**config.mk**
```make
export PLATFORM = asap7
export DESIGN_NAME = cons_solve_ctrl
export DESIGN_NICKNAME = d
export VERILOG_FILES = /design/src/rtl/cons_solve_ctrl.sv
export SDC_FILE = /design/constraint.sdc
export NUM_CORES = 1
export LEC_CHECK = 0
export BUFFER_PORTS_ARGS = -buffer_cell BUFx2_ASAP7_75t_R
export CAP_MARGIN = 25
export CORE_ASPECT_RATIO = 1.25
export CORE_MARGIN = 0.5
export CORE_UTILIZATION = 59
export CORNER = BC
export DETAILED_ROUTE_END_ITERATION = 10
export PLACE_DENSITY = 0.89
export SLEW_MARGIN = 10
export SYNTH_ARGS = -nofsm -noshare
export SYNTH_HDL_FRONTEND = slang
export SYNTH_SLANG_ARGS = --single-unit
```
**constraint.sdc**
```tcl
# times in ps, capacitances in fF
create_clock -name clk -period 425 [get_ports clk]
set_input_delay 85 -clock clk [delete_from_list [all_inputs] [get_ports clk]]
set_output_delay 85 -clock clk [all_outputs]
set_load 10 [all_outputs]
```
**src/rtl/cons_solve_ctrl.sv**
```systemverilog
// cons_solve_ctrl: sequencing controller for the combinational constraint-split network.
//
// A 32-bit Galois LFSR generates candidate stimulus words. Each candidate is registered
// onto cand_o, allowed SETTLE_CYC cycles to propagate through the split network, and the
// constraint bits are then sampled. The first candidate that satisfies every enabled
// constraint is returned over a valid/ready handshake. The number of tries is bounded by
// 2^TRY_W - 1; exhausting it raises a one-cycle fail_o pulse.
//
// Ports:
//   clk, rst_n    clock, asynchronous active-low reset
//   start_i       begin a solve (IDLE only)
//   abort_i       return to IDLE from any state, highest priority
//   seed_load_i   load seed_i into the LFSR (IDLE only); a zero seed becomes 32'h1
//   seed_i        LFSR seed
//   cons_en_i     per-constraint enable mask
//   cons_ok_i     constraint results from the split network
//   cand_o        registered candidate word driven to the split network
//   sol_valid_o   solution available
//   sol_ready_i   consumer accepts the solution
//   sol_data_o    satisfying candidate
//   tries_o       candidates evaluated in the current or last solve
//   busy_o        high in every state except IDLE
//   fail_o        one-cycle pulse when the try limit is exhausted

module cons_solve_ctrl #(
    parameter int unsigned NUM_CONS   = 16,
    parameter int unsigned SETTLE_CYC = 1,
    parameter int unsigned TRY_W      = 10
) (
    input  logic                clk,
    input  logic                rst_n,
    input  logic                start_i,
    input  logic                abort_i,
    input  logic                seed_load_i,
    input  logic [31:0]         seed_i,
    input  logic [NUM_CONS-1:0] cons_en_i,
    input  logic [NUM_CONS-1:0] cons_ok_i,
    output logic [31:0]         cand_o,
    output logic                sol_valid_o,
    input  logic                sol_ready_i,
    output logic [31:0]         sol_data_o,
    output logic [TRY_W-1:0]    tries_o,
    output logic                busy_o,
    output logic                fail_o
);

    localparam int unsigned   CntW       = (SETTLE_CYC > 1) ? $clog2(SETTLE_CYC) : 1;
    localparam logic [CntW-1:0] SettleLast = CntW'(SETTLE_CYC - 1);
    localparam logic [31:0]   LfsrPoly   = 32'h8020_0003;

    typedef enum logic [2:0] {
        StIdle,
        StGen,
        StEval,
        StCheck,
        StHold
    } state_e;

    state_e            state_q, state_d;
    logic [31:0]       lfsr_q, lfsr_d;
    logic [31:0]       cand_q, cand_d;
    logic              sol_valid_q, sol_valid_d;
    logic [31:0]       sol_data_q, sol_data_d;
    logic [TRY_W-1:0]  tries_q, tries_d;
    logic              fail_q, fail_d;
    logic [CntW-1:0]   cnt_q, cnt_d;

    logic [31:0]       lfsr_next;
    logic              cons_pass;

    // Galois right-shift step.
    function automatic logic [31:0] lfsr_step(input logic [31:0] s);
        return {1'b0, s[31:1]} ^ (s[0] ? LfsrPoly : 32'h0);
    endfunction

    assign lfsr_next = lfsr_step(lfsr_q);
    // Disabled constraints are forced true, so an all-zero mask always passes.
    assign cons_pass = &(cons_ok_i | ~cons_en_i);

    always_comb begin
        state_d     = state_q;
        lfsr_d      = lfsr_q;
        cand_d      = cand_q;
        sol_valid_d = sol_valid_q;
        sol_data_d  = sol_data_q;
        tries_d     = tries_q;
        fail_d      = 1'b0;
        cnt_d       = cnt_q;

        if (abort_i) begin
            // LFSR, candidate and try count are deliberately left untouched.
            state_d     = StIdle;
            sol_valid_d = 1'b0;
        end else begin
            unique case (state_q)
                StIdle: begin
                    // Seed is loaded on this edge, so a simultaneous start uses it in GEN.
                    if (seed_load_i) begin
                        lfsr_d = (seed_i == 32'h0) ? 32'h1 : seed_i;
                    end
                    if (start_i) begin
                        tries_d = '0;
                        state_d = StGen;
                    end
                end
                StGen: begin
                    cand_d  = lfsr_next;
                    lfsr_d  = lfsr_next;
                    tries_d = tries_q + 1'b1;
                    cnt_d   = '0;
                    state_d = StEval;
                end
                StEval: begin
                    if (cnt_q == SettleLast) begin
                        state_d = StCheck;
                    end else begin
                        cnt_d = cnt_q + 1'b1;
                    end
                end
                StCheck: begin
                    if (cons_pass) begin
                        sol_data_d  = cand_q;
                        sol_valid_d = 1'b1;
                        state_d     = StHold;
                    end else if (tries_q == '1) begin
                        fail_d  = 1'b1;
                        state_d = StIdle;
                    end else begin
                        state_d = StGen;
                    end
                end
                StHold: begin
                    if (sol_valid_q && sol_ready_i) begin
                        sol_valid_d = 1'b0;
                        state_d     = StIdle;
                    end
                end
                default: begin
                    state_d = StIdle;
                end
            endcase
        end
    end

    always_ff @(posedge clk or negedge rst_n) begin
        if (!rst_n) begin
            state_q     <= StIdle;
            lfsr_q      <= 32'h1;
            cand_q      <= 32'h0;
            sol_valid_q <= 1'b0;
            sol_data_q  <= 32'h0;
            tries_q     <= '0;
            fail_q      <= 1'b0;
            cnt_q       <= '0;
        end else begin
            state_q     <= state_d;
            lfsr_q      <= lfsr_d;
            cand_q      <= cand_d;
            sol_valid_q <= sol_valid_d;
            sol_data_q  <= sol_data_d;
            tries_q     <= tries_d;
            fail_q      <= fail_d;
            cnt_q       <= cnt_d;
        end
    end

    assign cand_o      = cand_q;
    assign sol_valid_o = sol_valid_q;
    assign sol_data_o  = sol_data_q;
    assign tries_o     = tries_q;
    assign busy_o      = (state_q != StIdle);
    assign fail_o      = fail_q;

endmodule

```
==> impl_metrics.tcl, run 1 <==
set metrics [dict create \
    cp_max_fo 52 \
    yosys.area.top_type "DFFASRHQNx1" \
    rsz0062_at_grt "no" \
    wl_m3_um 811 \
    min_path_cells 1 \
    p_leak_uw 0.0525 \
    r2r-end "cand_o[9]$_DFFE_PN0P_" \
    path_clk_slew_ps 23 \
    wl_m4_um 179 \
    finalHoldWorstSlack_ps 39.6 \
    synth-seq-cells 111 \
    nets 865 \
    relSlewSlack_pct 57.9 \
    clockBufferDepth 2 \
    synth.avg_cell_area_um2 0.148 \
    rows 48 \
    synth_top_area_share_pct 51.6 \
    synth_cell_types 37 \
    die_area_um2 163 \
    drv_slew 0 \
    root_buffer "BUFx4" \
    gr-usage-m2_pct 26.3 \
    maxCapViolations 0 \
    critical_path_class "reg2reg" \
    fill_cells 657 \
    start_kind "flop" \
    grt_usage_pct 11.8 \
    ys_top_cells_by_count "DFFASRHQNx1, INVx1, AOI21x1" \
    fmax_ghz 3.40 \
    multiInputGateArea_um2 32.5 \
    busiest_layer "M2" \
    finalClockSkew_ps 4.48 \
    cts_max_level 3 \
    cts_resized 0 \
    power_density_mw_per_mm2 16600 \
    grt_use_m4_pct 3.53 \
    seq_area_frac_synth_pct 51.6 \
    drive_above_1_share_pct 32.6 \
    fp.dieH_um 14.1 \
    clk_latency_ps 49 \
    hold_class "reg2reg" \
    r2r_cells 6 \
    tightest_slew_ps 135 \
    grt_pass1_wl_um 2540 \
    area_delta_synth_final_pct 22.8 \
    rrSetupSlack_ps 131 \
    critPathRequiredTime_ps 462 \
    min_to "sol_data_o[17]$_DFFE_PN0P_" \
    grtUsagem3_pct 24.7 \
    routedWlPerCell_um 1.73 \
    yosys_most_used_dff "DFFASRHQNx1" \
    ir_worst_vdd_v 0.00674 \
    dpl.hpwl_um 1260 \
    gp_congestion 0.580 \
    port_buffers 146 \
    drc 0 \
    layout_min_cycle_time_ps 294 \
    wl_um 1550 \
    yosysMostFrequentCell "DFFASRHQNx1" \
    yosysWarnings 1 \
    wl_m2_um 500 \
    coreArea_um2 136 \
    first_iter_violations 150 \
    crit-reg2reg-launch "state_q[2]$_DFFE_PN0P_" \
    hold_buffers 0 \
    ant_nets 0 \
    overflow 0 \
    end_kind "flop" \
    pin_count 147 \
    cp.arrival_ps 331 \
    setup_viol 0 \
    viasPerCell 6.60 \
    netlist_area_um2 81.6 \
    async_reset_ff_share_pct 100 \
    cts_setup_buffers 0 \
    numClockSinks 111 \
    antenna-diode-count 0 \
    cp-startpoint "state_q[2]$_DFFE_PN0P_" \
    seqCellArea_um2 42.1 \
    status "complete, no violations" \
    synthTopCellsByArea "DFFASRHQNx1, AOI21x1, NAND2x1" \
    grt_pass1_vias 5553 \
    cts_inserted_buffers 9 \
    grt_max_degree 53 \
    vias 5915 \
    cts_tree "built" \
    firstDrtPassIters 4 \
    min-delay-start "sol_data_o[17]$_DFFE_PN0P_" \
    fp.dieW_um 11.5 \
    finalHoldViolCount 0 \
    fin_tns_setup_ps 0 \
    post-route-period-util_pct 69.2 \
    start_util_pct 60.1 \
    netlist_instances 553 \
]
==> flip-flops by register name, summed over array words and instances (netlist names) <==
name         flops
cand_o          32
tries_o         10
state_q          3
sol_valid_o      1
fail_o           1
lfsr_q          32
sol_data_o      32
==> power breakdown <==
group / total (uW) / leakage (uW) / switching, uW / internal [uW]
registers: 674 / 0.0136 / 125 / 549
clock network: 227 / 0.00153 / 126 / 101
logic: 766 / 0.0374 / 492 / 274
total: 1670 / 0.0525 / 743 / 924
==> logic make-up (layout without fill, tap and decap cells) <==
logic type	count (synthesis)	count (layout)	synth area share [%]
simple gates	151	151	17.7
flops	111	111	51.6
buf+inv	135	272	8.59
xor+xnor	6	6	1.20
compound gates	149	149	20.9
other cells	1	111	0.0536
==> metrics by stage <==
step | setup WS [ps] | std cells | utilization (%) | cell area (um2) | total power (uW)
floorplan | 191 | 663 | - | 86.4 | 1310
global placement | 126 | 879 | 72.3 | 98.1 | 1430
detailed placement | 120 | 880 | 72.4 | 98.3 | 1450
CTS | 142 | 896 | 73.8 | 100 | 1660
global route | 131 | 896 | 73.8 | 100 | 1710
finish | 131 | 896 | 73.8 | 100 | 1670
==> how the worst max path moves through the flow <==
stage               depth (start not counted)                         end  slack (ps)
floorplan                                   7   sol_data_o[0]$_DFFE_PN0P_         191
global placement                            8  sol_data_o[10]$_DFFE_PN0P_         126
detailed placement                          8   sol_data_o[5]$_DFFE_PN0P_         120
CTS                                         6       cand_o[9]$_DFFE_PN0P_         142
global route                                6       cand_o[9]$_DFFE_PN0P_         131
finish                                      6       cand_o[9]$_DFFE_PN0P_         131
==> layout make-up <==
cell class	instances	area share [%]
flip-flops and latches	111	42.0
multi-input cells	306	32.4
repair buffers	155	11.6
tie cells	111	4.85
inverters	101	4.41
well taps	96	2.79
clock buffers	13	1.63
clock inverters	3	0.262
==> cell usage in the layout (no fill, tap or decap), types with 2 or more instances in the layout <==
master       Yosys  routed
AND2x2           5       5
BUFx12           0       2
OR3x4            3       3
AO22x1           5       5
TIEHIx1          1     111
OAI21x1          3       3
BUFx2           30     147
OR3x1            2       2
AND3x1          11      11
XNOR2x2          2       2
BUFx3            3       6
OA211x2         31      31
AOI21x1         65      65
BUFx6f           1       2
NAND2x1         63      63
OR5x1            4       4
INVx1          101     101
OR3x2            2       2
OR2x2            7       7
OR4x1            7       7
AO221x1          4       4
DFFASRHQNx1    111     111
AO21x1           7       7
AO32x1           2       2
NOR2x1           6       6
BUFx4            0       9
OA21x2          31      31
AND4x1          33      33
XOR2x2           3       3
==> worst max-delay path, cell delays in order, from the launching register on <==
cell	delay [ps]
DFFASRHQNx1	67
NAND2x2	28
OR2x2	52
NOR2x2	41
BUFx6f	35
NAND2x1	19
OA21x2	18
==> layer usage <==
layer  vias to the layer above  part of all wire [%]
M1                        2213                     -
M2                        3165                    32
M3                         457                    52
M4                          80                    12
M5                           0                   4.0
M6                           0                     0
M7                           -                     0
Power figures use the tool's default switching activity.
==> run 2: changes to the inputs <==
--- a/config.mk
+++ b/config.mk
@@ -9,10 +9,10 @@
 export CAP_MARGIN = 25
 export CORE_ASPECT_RATIO = 1.25
 export CORE_MARGIN = 0.5
-export CORE_UTILIZATION = 59
+export CORE_UTILIZATION = 55
 export CORNER = BC
 export DETAILED_ROUTE_END_ITERATION = 10
-export PLACE_DENSITY = 0.89
+export PLACE_DENSITY = 0.84
 export SLEW_MARGIN = 10
 export SYNTH_ARGS = -nofsm -noshare
 export SYNTH_HDL_FRONTEND = slang
==> constraint.sdc (replaced) <==
# times in ps, capacitances in fF
create_clock -name clk -period 310 [get_ports clk]
set_input_delay 62 -clock clk [delete_from_list [all_inputs] [get_ports clk]]
set_output_delay 62 -clock clk [all_outputs]
set_load 10 [all_outputs]
==> run 2 against run 1 <==
Against the previous run:
- sequential share of layout area is 0.27 points lower
- power is 37% higher
- worst hold slack worse by 21 ps
- via count is 0.30% lower
- global-route usage is 0.20 points lower
- worst setup slack worse by 84 ps
- non-clock buffer count is 3 higher
- final area is 0.64% higher
- critical endpoint is now cand_o[16]$_DFFE_PN0P_
- largest cell class unchanged
- largest power group unchanged
==> impl_metrics.tcl, run 2 (synthesis gave the netlist of run 1 again) <==
set metrics [dict create \
    drv_slew 0 \
    layout_min_cycle_time_ps 263 \
    cp.arrival_ps 300 \
    tightest_slew_ps 98.8 \
    pin_count 147 \
    end_kind "flop" \
    status "complete, no violations" \
    gr-usage-m2_pct 26.6 \
    critPathRequiredTime_ps 346 \
    rsz0062_at_grt "no" \
    layout_commonest_cell "BUFx2" \
    grt_pass1_vias 5491 \
    grtUsagem3_pct 24.2 \
    grt_usage_pct 11.6 \
    gp_congestion 0.598 \
    fmax_ghz 3.80 \
    grt_pass1_wl_um 2590 \
    rrSetupSlack_ps 47 \
    first_iter_violations 157 \
    fin_tns_setup_ps 0 \
    ant_nets 0 \
    coreArea_um2 147 \
    finalHoldWorstSlack_ps 18.3 \
    cp_max_fo 22 \
    finalClockSkew_ps 4.69 \
    die_area_um2 174 \
    r2r-end "cand_o[16]$_DFFE_PN0P_" \
    drive_above_1_share_pct 32.9 \
    r2r_cells 6 \
    hold_buffers 0 \
    cts_max_level 3 \
    start_util_pct 55.7 \
    vias 5897 \
    viasPerCell 6.53 \
    clockBufferDepth 2 \
    numClockSinks 111 \
    fp.dieW_um 11.9 \
    post-route-period-util_pct 84.9 \
    grt_max_degree 54 \
    maxCapViolations 0 \
    wl_m3_um 836 \
    firstDrtPassIters 4 \
    wl_m4_um 184 \
    critical_path_class "reg2reg" \
    path_clk_slew_ps 24 \
    layout_common_cells "BUFx2, DFFASRHQNx1, TIEHIx1" \
    overflow 0 \
    routedWlPerCell_um 1.77 \
    busiest_layer "M2" \
    fp.dieH_um 14.6 \
    finalHoldViolCount 0 \
    start_kind "flop" \
    wl_um 1600 \
    nets 868 \
    cts_inserted_buffers 9 \
    ir_worst_vdd_v 0.00851 \
    cts_setup_buffers 0 \
    port_buffers 146 \
    clk_latency_ps 51 \
    hold_class "in2async" \
    dpl.hpwl_um 1270 \
    antenna-diode-count 0 \
    rows 50 \
    drc 0 \
    cts_tree "built" \
    wl_m2_um 513 \
    p_leak_uw 0.0529 \
    crit-reg2reg-launch "state_q[2]$_DFFE_PN0P_" \
    relSlewSlack_pct 69.1 \
    setup_viol 0 \
    grt_use_m4_pct 2.94 \
    cts_resized 0 \
    power_density_mw_per_mm2 22600 \
    area_delta_synth_final_pct 23.5 \
    root_buffer "BUFx4" \
    fill_cells 759 \
]
-- run 2: cell count changes in the layout (fill, tap and decap cells not counted), sizes merged --
cell	previous run	this run
BUF	168	169
CKINVDC	0	1
INV	104	105
-- run 2: layout make-up --
| class | count | area, um2 | area share [%] |
|---|---|---|---|
| flip-flops and latches | 111 | 42.1 | 41.7 |
| multi-input cells | 306 | 32.5 | 32.2 |
| repair buffers | 158 | 12.1 | 12.0 |
| tie cells | 111 | 4.86 | 4.81 |
| inverters | 101 | 4.42 | 4.38 |
| well taps | 100 | 2.92 | 2.89 |
| clock buffers | 11 | 1.33 | 1.32 |
| clock inverters | 5 | 0.656 | 0.651 |
-- run 2: power breakdown --
group / total [uW] / leakage, uW / switching [uW] / internal [uW]
logic: 1060 / 0.0380 / 676 / 381
registers: 924 / 0.0136 / 171 / 753
clock network: 300 / 0.00140 / 183 / 118
total: 2280 / 0.0529 / 1030 / 1250
-- run 2: per-layer routing --
metal	up-vias	share of wire (%)
M1	2219	-
M2	3151	32
M3	441	52
M4	86	12
M5	0	3.9
M6	0	0
M7	-	0
-- run 2: through the flow --
stage	area [um2]	instances	util (%)	power (uW)	setup WS (ps)
6_report	101	903	68.8	2280	46.8
5_1_grt	101	903	68.8	2340	37.7
4_1_cts	101	903	68.8	2280	50.1
3_5_place_dp	98.9	887	67.5	1990	55.0
3_3_place_gp	98.6	886	67.3	1980	60.5
2_1_floorplan	86.4	663	-	1800	98.9
-- run 2: how the worst max path moves through the flow --
stage / startpoint / end / slack (ps) / depth (start not counted)
floorplan: cons_ok_i[11] / sol_data_o[0]$_DFFE_PN0P_ / 99 / 7
global placement: state_q[2]$_DFFE_PN0P_ / cand_o[31]$_DFFE_PN0P_ / 61 / 6
detailed placement: state_q[2]$_DFFE_PN0P_ / cand_o[2]$_DFFE_PN0P_ / 55 / 6
CTS: state_q[2]$_DFFE_PN0P_ / cand_o[2]$_DFFE_PN0P_ / 50 / 6
global route: state_q[2]$_DFFE_PN0P_ / cand_o[16]$_DFFE_PN0P_ / 38 / 6
finish: state_q[2]$_DFFE_PN0P_ / cand_o[16]$_DFFE_PN0P_ / 47 / 6
-- run 2: worst max-delay path, cell delays in order, from the launching register on --
cell and delay, ps:
DFFASRHQNx1 66, NAND2x2 27, OR2x2 46, NOR2x2 40
BUFx3 35, NAND2x1 12, OA21x2 17
